### src/rtl/regfile_write_arbiter_pkg.sv
// Shared types for the register-file write arbiter.
//
// V8 / V32       : register index and data word types.
// t_wr_arb       : arbitration state (NORMAL, FORCE_MEM).
// t_wr_entry     : one memory-return write, {rw, data}.
// WR_ENTRY_W     : packed width of t_wr_entry.
// WR_FIFO_SLOTS  : physical storage slots in the FIFO (largest legal DEPTH).

package regfile_write_arbiter_pkg;

    typedef logic [7:0]  V8;
    typedef logic [31:0] V32;

    typedef enum logic {
        NORMAL    = 1'b0,
        FORCE_MEM = 1'b1
    } t_wr_arb;

    typedef struct packed {
        V8  rw;
        V32 data;
    } t_wr_entry;

    localparam int WR_ENTRY_W    = $bits(t_wr_entry);
    localparam int WR_FIFO_SLOTS = 4;

endpackage

### src/rtl/regfile_write_arbiter_wr_fifo.sv
// Memory-return FIFO for the register-file write arbiter.
//
// Parameters:
//   DEPTH      : usable entries, 1..4.
// Ports:
//   clock      : rising-edge clock.
//   reset      : synchronous active-high; empties the FIFO (contents discarded).
//   push       : write push_entry at the tail (ignored when full).
//   push_entry : entry to write, packed t_wr_entry.
//   pop        : drop the head entry (ignored when empty).
//   head       : current head entry (valid when !empty).
//   count      : occupancy, 0..DEPTH.
//   full       : count == DEPTH.
//   empty      : count == 0.
//
// A push only becomes visible at head after the edge that writes it, so
// there is no push-to-pop bypass.

module wr_fifo
    import regfile_write_arbiter_pkg::*;
#(
    parameter int DEPTH = 2
) (
    input  logic                  clock,
    input  logic                  reset,
    input  logic                  push,
    input  logic [WR_ENTRY_W-1:0] push_entry,
    input  logic                  pop,
    output logic [WR_ENTRY_W-1:0] head,
    output logic [2:0]            count,
    output logic                  full,
    output logic                  empty
);

    // Storage is sized for the largest legal DEPTH so the 2-bit pointers
    // index it exactly; only slots 0..DEPTH-1 are ever used.
    logic [WR_ENTRY_W-1:0] mem_q [WR_FIFO_SLOTS];
    logic [1:0]            wr_ptr_q, wr_ptr_d;
    logic [1:0]            rd_ptr_q, rd_ptr_d;
    logic [2:0]            count_q,  count_d;
    logic                  push_ok;
    logic                  pop_ok;

    localparam logic [1:0] LAST_PTR = 2'(DEPTH - 1);
    localparam logic [2:0] DEPTH_C  = 3'(DEPTH);

    // Pointers wrap straight from DEPTH-1 back to 0.
    function automatic logic [1:0] next_ptr(input logic [1:0] p);
        return (p == LAST_PTR) ? 2'd0 : p + 2'd1;
    endfunction

    assign full    = (count_q == DEPTH_C);
    assign empty   = (count_q == 3'd0);
    assign count   = count_q;
    assign head    = mem_q[rd_ptr_q];
    assign push_ok = push && !full;
    assign pop_ok  = pop && !empty;

    always_comb begin
        wr_ptr_d = wr_ptr_q;
        rd_ptr_d = rd_ptr_q;
        count_d  = count_q;
        if (push_ok) begin
            wr_ptr_d = next_ptr(wr_ptr_q);
        end
        if (pop_ok) begin
            rd_ptr_d = next_ptr(rd_ptr_q);
        end
        if (push_ok && !pop_ok) begin
            count_d = count_q + 3'd1;
        end else if (pop_ok && !push_ok) begin
            count_d = count_q - 3'd1;
        end
    end

    always_ff @(posedge clock) begin
        if (reset) begin
            wr_ptr_q <= 2'd0;
            rd_ptr_q <= 2'd0;
            count_q  <= 3'd0;
        end else begin
            wr_ptr_q <= wr_ptr_d;
            rd_ptr_q <= rd_ptr_d;
            count_q  <= count_d;
        end
    end

    // Data slots need no reset: occupancy decides what is valid.
    always_ff @(posedge clock) begin
        if (push_ok && !reset) begin
            mem_q[wr_ptr_q] <= push_entry;
        end
    end

endmodule

### src/rtl/regfile_write_arbiter.sv
// Register-file write-port arbiter between the writeback stage and
// memory returns.
//
// Writeback writes normally win; memory returns queue in a small FIFO and
// take the port when writeback is idle, or when writeback has won
// STARVE_LIMIT consecutive grants while the FIFO was non-empty.
//
// Parameters:
//   DEPTH           : memory-return FIFO entries, 1..4.
//   STARVE_LIMIT    : max consecutive wb grants while the FIFO is non-empty (>= 1).
// Ports:
//   clock, reset    : rising-edge clock, synchronous active-high reset.
//   wb_write_enable : writeback write request; wb_rw / wb_data its payload.
//   wb_finished     : writeback stage holds FINISHED.
//   wb_stall        : wb request present but not taken this cycle.
//   mem_valid       : memory-return request; mem_rw / mem_data its payload.
//   mem_ready       : FIFO accepts an entry this cycle (independent of mem_valid).
//   rf_write_enable : registered register-file write strobe.
//   rf_rw, rf_data  : registered write address / data (hold when no write).
//   pending_count   : FIFO occupancy.
//   drained         : finished and no write queued or in flight.
//   dbg_arb_state_o : current arbitration state (t_wr_arb encoding).
//
// Handshake: a memory entry transfers on an edge where mem_valid && mem_ready;
// the requester holds mem_valid and its payload stable until then.
// The writeback write transfers on any edge where wb_write_enable && !wb_stall.

module regfile_write_arbiter
    import regfile_write_arbiter_pkg::*;
#(
    parameter int DEPTH        = 2,
    parameter int STARVE_LIMIT = 4
) (
    input  logic        clock,
    input  logic        reset,
    input  logic        wb_write_enable,
    input  logic [7:0]  wb_rw,
    input  logic [31:0] wb_data,
    input  logic        wb_finished,
    output logic        wb_stall,
    input  logic        mem_valid,
    input  logic [7:0]  mem_rw,
    input  logic [31:0] mem_data,
    output logic        mem_ready,
    output logic        rf_write_enable,
    output logic [7:0]  rf_rw,
    output logic [31:0] rf_data,
    output logic [2:0]  pending_count,
    output logic        drained,
    output logic        dbg_arb_state_o
);

    localparam int              SW        = $clog2(STARVE_LIMIT + 1);
    localparam logic [SW-1:0]   LIMIT     = SW'(STARVE_LIMIT);

    t_wr_arb         state_q,   state_d;
    logic [SW-1:0]   starve_q,  starve_d;
    logic            rf_we_q,   rf_we_d;
    V8               rf_rw_q,   rf_rw_d;
    V32              rf_data_q, rf_data_d;

    logic                  grant_wb;
    logic                  grant_mem;
    logic                  fifo_push;
    logic                  fifo_full;
    logic                  fifo_empty;
    logic [2:0]            fifo_count;
    logic [WR_ENTRY_W-1:0] fifo_head;
    t_wr_entry             head_entry;
    t_wr_entry             push_entry;

    assign push_entry = '{rw: mem_rw, data: mem_data};
    assign head_entry = t_wr_entry'(fifo_head);

    // mem_ready comes only from registered occupancy; it is forced high in
    // reset, where any push is dropped by the FIFO's own reset anyway.
    assign mem_ready = reset || !fifo_full;
    assign fifo_push = mem_valid && mem_ready && !reset;

    wr_fifo #(
        .DEPTH(DEPTH)
    ) u_wr_fifo (
        .clock     (clock),
        .reset     (reset),
        .push      (fifo_push),
        .push_entry(push_entry),
        .pop       (grant_mem),
        .head      (fifo_head),
        .count     (fifo_count),
        .full      (fifo_full),
        .empty     (fifo_empty)
    );

    // Arbitration: next state, grants and register-file write.
    // FORCE_MEM is held exactly when starve_q has reached LIMIT.
    always_comb begin
        grant_wb  = 1'b0;
        grant_mem = 1'b0;
        starve_d  = starve_q;
        state_d   = state_q;
        rf_we_d   = 1'b0;
        rf_rw_d   = rf_rw_q;
        rf_data_d = rf_data_q;

        if (!reset) begin
            if (!fifo_empty && (!wb_write_enable || state_q == FORCE_MEM)) begin
                grant_mem = 1'b1;
            end else if (wb_write_enable) begin
                grant_wb = 1'b1;
            end
        end

        // The starvation count only measures wb wins against a waiting entry.
        if (fifo_empty || grant_mem) begin
            starve_d = '0;
        end else if (grant_wb && starve_q != LIMIT) begin
            starve_d = starve_q + SW'(1);
        end
        state_d = (starve_d == LIMIT) ? FORCE_MEM : NORMAL;

        if (grant_mem) begin
            rf_we_d   = 1'b1;
            rf_rw_d   = head_entry.rw;
            rf_data_d = head_entry.data;
        end else if (grant_wb) begin
            rf_we_d   = 1'b1;
            rf_rw_d   = wb_rw;
            rf_data_d = wb_data;
        end
    end

    always_ff @(posedge clock) begin
        if (reset) begin
            state_q   <= NORMAL;
            starve_q  <= '0;
            rf_we_q   <= 1'b0;
            rf_rw_q   <= '0;
            rf_data_q <= '0;
        end else begin
            state_q   <= state_d;
            starve_q  <= starve_d;
            rf_we_q   <= rf_we_d;
            rf_rw_q   <= rf_rw_d;
            rf_data_q <= rf_data_d;
        end
    end

    assign wb_stall        = wb_write_enable && grant_mem;
    assign rf_write_enable = rf_we_q;
    assign rf_rw           = rf_rw_q;
    assign rf_data         = rf_data_q;
    assign pending_count   = fifo_count;
    assign drained         = wb_finished && (reset || (fifo_empty && !rf_we_q));
    assign dbg_arb_state_o = state_q;

endmodule

### config.mk
export PLATFORM = asap7
export DESIGN_NAME = regfile_write_arbiter
export DESIGN_NICKNAME = d
export VERILOG_FILES = /design/src/rtl/regfile_write_arbiter_pkg.sv /design/src/rtl/regfile_write_arbiter_wr_fifo.sv /design/src/rtl/regfile_write_arbiter.sv
export SDC_FILE = /design/constraint.sdc
export NUM_CORES = 1
export LEC_CHECK = 0
export BUFFER_PORTS_ARGS = -buffer_cell BUFx2_ASAP7_75t_R
export CAP_MARGIN = 20
export CORE_AREA = 1 1 17.8 18
export CORNER = TC
export CTS_BUF_LIST = BUFx16f_ASAP7_75t_R
export DETAILED_ROUTE_END_ITERATION = 10
export DIE_AREA = 0 0 18.8 19
export PLACE_DENSITY = 0.77
export SYNTH_ARGS = -nofsm -noshare
export SYNTH_HDL_FRONTEND = slang
export SYNTH_SLANG_ARGS = --single-unit
### constraint.sdc
# times in ps, capacitances in fF
create_clock -name clock -period 220 [get_ports clock]
set_input_delay 0 -clock clock [delete_from_list [all_inputs] [get_ports clock]]
set_output_delay 0 -clock clock [all_outputs]
set_load 1 [all_outputs]
# Word level (Yosys, flattened, before mapping)
# Memory sizes are Yosys's and may differ from the RTL's. A register that Yosys moved wholly into a read port is not among the register bits.
# Cells that the tools add are included.
dict set report word_totals {
  register_bits 52
  latch_bits 0
  ram_bits 160
  rom_bits 0
  input_bits 85
  output_inout_bits 48
  n_memories 1
}
# name words width rd rd_ports_with_merged_regs wr line
set mem_list {}
lappend mem_list {u_wr_fifo.mem_q 4 40 1 1 1 regfile_write_arbiter_wr_fifo.sv:37} ;# logic [WR_ENTRY_W-1:0] mem_q [WR_FIFO_SLOTS];
dict set report op_classes {
  n_addsub 5
  n_mul 0
  n_div 0
  n_lt_le_gt_ge 0
  eq_ne 5
  shifts 0
  n_mux 22
  bitwise_logic 0
  reduce_logical 26
}
# operator count
set op_table {}
lappend op_table {{two-way mux 32 bit} 2}
lappend op_table {{two-way mux 8 bit} 2}
lappend op_table {{logical AND 1 bit} 12}
lappend op_table {{two-way mux 3 bit} 4}
lappend op_table {{two-way mux 1 bit} 10}
lappend op_table {{two-way mux 2 bit} 4}
lappend op_table {{zero test 1 bit} 7}
lappend op_table {{adder 3 x 1 -> 3 bit, second input constant} 2}
lappend op_table {{adder 2 x 1 -> 2 bit, second input constant} 2}
lappend op_table {{== test 2 x 1 -> 1 bit, second input constant} 2}
lappend op_table {{logical OR 1 bit} 4}
lappend op_table {{nonzero test 2 bit} 2}
lappend op_table {{== test 3 x 2 -> 1 bit, second input constant} 1}
lappend op_table {{== test 3 bit, second input constant} 1}
lappend op_table {{zero test 3 bit} 1}
lappend op_table {{inequality test 3 bit, second input constant} 1}
lappend op_table {{subtractor 3 x 1 -> 3 bit, second input constant} 1}

# Depth between registers and ports, before layout
dict set report depth {
  depth_word 10
  ltp_mapped 8
  ltp_nobuf 4
}

# By module
# Synthesis repeated with hierarchy kept, for this count alone.
dict set report hier_totals {
  hier_cells 1108
  hier_area_um2 143.861
}
# mod instances cells_each area_per_inst_um2 seq_area_each_um2
set by_module_without_submodules {}
lappend by_module_without_submodules {wr_fifo 1 893 114.453 49.280}
lappend by_module_without_submodules {regfile_write_arbiter 1 215 29.408 13.122}

# Worst setup path after synthesis
# OpenSTA, ideal clock, no wires.
dict set report synth_path {
  kind {register to register}
  startpoint {reg u_wr_fifo.count_q[0], in the netlist u_wr_fifo.count[0]}
  endpoint {mem u_wr_fifo.mem_q[0][23] in the netlist's numbering}
  setup_time_ps 17.5
  arrival_time_ps 230.4
  required_ps 202.5
  slack_ps -27.8
  stages_incl_launch_ff 9
  n_path_buf 4
  synth_period_minus_slack_ps 247.8
  cell_sequence {DFFHQNx1 > BUFx6f > NAND2x2 > OA211x2 > BUFx3 > BUFx6f > BUFx3 > NAND2x1 > OA21x2}
}
dict set report synth_via {
  elab_chain_cells 9
}
# item line
set synth_rtl {}
lappend synth_rtl {{start, declared} regfile_write_arbiter_wr_fifo.sv:40} ;# logic [2:0] count_q, count_d;
lappend synth_rtl {{start signal, assigned} regfile_write_arbiter_wr_fifo.sv:84} ;# count_q <= count_d;
lappend synth_rtl {{== test 3 x 2 -> 1 bit *} regfile_write_arbiter_wr_fifo.sv:52} ;# assign full = (count_q == DEPTH_C);
lappend synth_rtl {{zero test 1 bit *} {regfile_write_arbiter_wr_fifo.sv:56, regfile_write_arbiter.sv:77}}
lappend synth_rtl {{logical OR 1 bit} regfile_write_arbiter.sv:77} ;# assign mem_ready = reset || !fifo_full;
lappend synth_rtl {{logical AND 1 bit (2 in a row)} regfile_write_arbiter.sv:78} ;# assign fifo_push = mem_valid && mem_ready && !reset;
lappend synth_rtl {{logical AND 1 bit *} regfile_write_arbiter_wr_fifo.sv:56} ;# assign push_ok = push && !full;
lappend synth_rtl {{logical AND 1 bit *} regfile_write_arbiter_wr_fifo.sv:90} ;# if (push_ok && !reset) begin
lappend synth_rtl {{two-way mux 1 bit *} regfile_write_arbiter_wr_fifo.sv:90}
lappend synth_rtl {{two-way mux 1 bit (not written as such) *} regfile_write_arbiter_wr_fifo.sv:91} ;# mem_q[wr_ptr_q] <= push_entry;
lappend synth_rtl {{end, declared} regfile_write_arbiter_wr_fifo.sv:37}
# Every way passes the cells marked *; elsewhere a longest branch is shown, timed or not.

# Worst setup path after layout
dict set report layout_path {
  startpoint {reg u_wr_fifo.count_q[2], in the netlist u_wr_fifo.count[2]}
  endpoint {mem u_wr_fifo.mem_q[1][35] in the netlist's numbering}
}
# Same word-level chain as after synthesis.

==> results.sh <==
export IMPL_outcome="finished with violations"
export IMPL_violations="negative setup slack"
export IMPL_fill_cells=1251
export IMPL_drt_iter0_markers=290
export IMPL_syn_to_final_growth_pct=31.7
export IMPL_gp_congestion=0.557
export IMPL_m3_length_um=1880
export IMPL_ys_ff_latch=214
export IMPL_critical_path_class="reg -> reg"
export IMPL_hold_class="in -> reg"
export IMPL_final_cell_count_no_fill=1617
export IMPL_power_density_nw_per_um2=20400
export IMPL_synthDominantCellAreaShare_pct=42.4
export IMPL_viasPerCell=7.46
export IMPL_worstReg2RegStart="u_wr_fifo.count[2]$_SDFFE_PP0P_"
export IMPL_reg2reg_depth=8
export IMPL_grt_pass1_vias=11000
export IMPL_cp_end_kind="flip-flop"
export IMPL_ys_seq_area_share_pct=42.4
export IMPL_path_max_fanout=7
export IMPL_clock_sinks=214
export IMPL_post_route_min_period_ps=263
export IMPL_placed_cells=1373
export IMPL_whs_ps=2.24
export IMPL_syn_area_per_cell_um2=0.129
export IMPL_wl_m4_um=476
export IMPL_synth_most_common_cell="DFFHQNx1"
export IMPL_numCtsBuffers=13
export IMPL_fmax_mhz=3810
export IMPL_r2r_end="u_wr_fifo.mem_q[1][35]$_DFFE_PP_"
export IMPL_core_region_area_um2=280
export IMPL_drt_antenna_violating_nets=0
export IMPL_cp_endpoint="u_wr_fifo.mem_q[1][35]$_DFFE_PP_"
export IMPL_rrSetupSlack_ps=-43
export IMPL_worst_pin_slew_ps=80.9
export IMPL_wire_per_inst_um=2.32
export IMPL_dpl_cell_area_um2=161
export IMPL_cp_data_required_time_ps=271
export IMPL_finalHoldViolCount=0
export IMPL_die_area_um2=357
export IMPL_startpoint_type="flip-flop"
export IMPL_critPathLaunch="u_wr_fifo.count[2]$_SDFFE_PP0P_"
export IMPL_io_buffer_count=132
export IMPL_setup_tns_ps=-6470
export IMPL_die_h_um=19
export IMPL_cts_root_buffer="BUFx16f"
export IMPL_cts_max_level=1
export IMPL_syn_cell_area_um2=147
export IMPL_wl_um=3750
export IMPL_diodes=0
export IMPL_grt_max_degree=51
export IMPL_critPathArrivalTime_ps=314
export IMPL_layout_nets=1573
export IMPL_dpl_hpwl_um=2100
export IMPL_clock_path_buffers=3
export IMPL_skew_ps=5.87
export IMPL_tritoncts="built"
export IMPL_drive_gt1_share_pct=43.3
export IMPL_synth_area_top_cells="DFFHQNx1 42%, AOI21x1 13%, AO21x1 12%"
export IMPL_drv_slew=0
export IMPL_fin_area_um2=194
export IMPL_drc=0
export IMPL_async_flop_share_pct=0
export IMPL_synth_cell_types=29
export IMPL_die_x_um=18.8
export IMPL_synthTopCellsByCount="214 x DFFHQNx1, 204 x AO21x1, 160 x AOI21x1, 132 x INVx1, 123 x OA211x2"
export IMPL_grt_first_pass_wirelength_um=5660
export IMPL_track_usage_pct=12.3
export IMPL_gr_total_overflow=0
export IMPL_vias=12100
export IMPL_synthFlopType="DFFHQNx1"
export IMPL_first_pass_iters=4
export IMPL_syn_instance_count=1146
export IMPL_utilization_pct=69.2
export IMPL_ioPinCount=133
export IMPL_cap_violations=0
export IMPL_relSlewSlack_pct=74.7
export IMPL_rsz0062_at_grt="true"
export IMPL_fin_ws_ps=-42.7
export IMPL_ir_drop_mv=8.35
export IMPL_start_util_pct=52.6
export IMPL_synth_net_count=1231
export IMPL_finalSetupViolCount=211
export IMPL_wl_m2_um=1270
export IMPL_rows=62
export IMPL_synth_warnings=1
export IMPL_clk_latency_ps=66
export IMPL_yosysTopAreaCell="DFFHQNx1"
export IMPL_finalCritPeriodShare_pct=119
export IMPL_clk_pin_slew_ps=17
export IMPL_p_leak_nw=201
-- critical path, cell delays in order, from the launching register on --
cell and delay (ps):
DFFHQNx1 66, NAND2x2 18, OA211x2 36, BUFx6f 23
BUFx6f 18, BUFx6f 16, AND2x4 26, BUFx6f 23
AO21x1 19
-- worst min path at each step --
stage | start | endpoint | slack [ps] | depth (start not counted)
floorplan | reset | u_wr_fifo.wr_ptr_q[1]$_SDFFE_PP0P_ | -4 | 1
global placement | mem_data[22] | u_wr_fifo.mem_q[1][22]$_DFFE_PP_ | 28 | 2
detailed placement | mem_data[22] | u_wr_fifo.mem_q[1][22]$_DFFE_PP_ | 29 | 2
CTS | wb_data[13] | rf_data[13]$_SDFFE_PP0P_ | 0.5 | 4
global route | wb_data[13] | rf_data[13]$_SDFFE_PP0P_ | 2 | 4
finish | wb_data[13] | rf_data[13]$_SDFFE_PP0P_ | 2 | 4
-- placed cells by master (no fill, tap or decap), types with 2 or more instances in the layout --
| cell type | count |
|---|---|
| INVx1 | 132 |
| NOR2x1 | 6 |
| OR3x1 | 41 |
| OR2x2 | 2 |
| AND2x6 | 2 |
| BUFx16f | 18 |
| BUFx3 | 31 |
| INVx2 | 6 |
| AO21x1 | 204 |
| OA21x2 | 5 |
| AOI211x1 | 3 |
| AND2x4 | 5 |
| NAND2x1 | 77 |
| XNOR2x2 | 2 |
| AND3x1 | 4 |
| BUFx10 | 2 |
| NAND2x2 | 4 |
| XOR2x2 | 2 |
| AND4x1 | 2 |
| AOI21x1 | 160 |
| BUFx12f | 49 |
| OA211x2 | 123 |
| AND2x2 | 48 |
| BUFx2 | 289 |
| BUFx6f | 49 |
| BUFx4f | 2 |
| DFFHQNx1 | 213 |
-- routing by layer --
layer | part of all wire, % | global-route usage (%)
M2 | 34 | 28.2
M3 | 50 | 26.3
M4 | 13 | 2.30
M5 | 3.2 | 2.85
M6 | 0.027 | 0
M7 | 0 | 0
-- area by class of cell --
cell class	instances	area (um2)	area share, %
Inverter	133	5.89	3.04
Multi-Input combinational cell	697	70.9	36.6
Clock inverter	7	0.394	0.203
Timing Repair Buffer	429	46.6	24.0
Tap cell	124	3.62	1.86
Clock buffer	13	4.17	2.15
Sequential cell	214	62.4	32.2
-- report_power, final --
part | switching [mW] | internal [mW]
Clock | 0.400 | 0.419
Sequential | 0.211 | 1.60
Combinational | 0.543 | 0.777
-- timing repair --
item	CTS	global route
pin swaps	38	31
hold buffers	161	0
setup buffers	20	7
hold endpoints to repair	201	0
endpoints found under the setup margin	207	213
gates resized for setup	142	41
cloned	36	6
-- registers in the layout, summed over array words and instances, names as in the netlist, named ones only --
register,flops
u_wr_fifo.wr_ptr_q,2
u_wr_fifo.rd_ptr_q,2
u_wr_fifo.count,3
rf_rw,8
starve_q,3
dbg_arb_state_o,1
rf_data,32
rf_write_enable,1
u_wr_fifo.mem_q,160
-- per-stage QoR --
step	power, mW	setup WS, ps
floorplan	2.77	-15.6
global placement	2.95	-24.9
detailed placement	2.97	-28.8
CTS	3.90	-34.6
global route	4.05	-46.9
finish	3.95	-42.7
-- logic make-up after synthesis --
logic type             Yosys count  synth area share, %
AO/OA/AOI/OAI                  498                 35.5
XOR/XNOR                         4                0.436
buffers and inverters          237                 10.0
flip-flops                     214                 42.4
AND/OR/NAND/NOR                193                 11.7
Power figures use the tool's default switching activity.
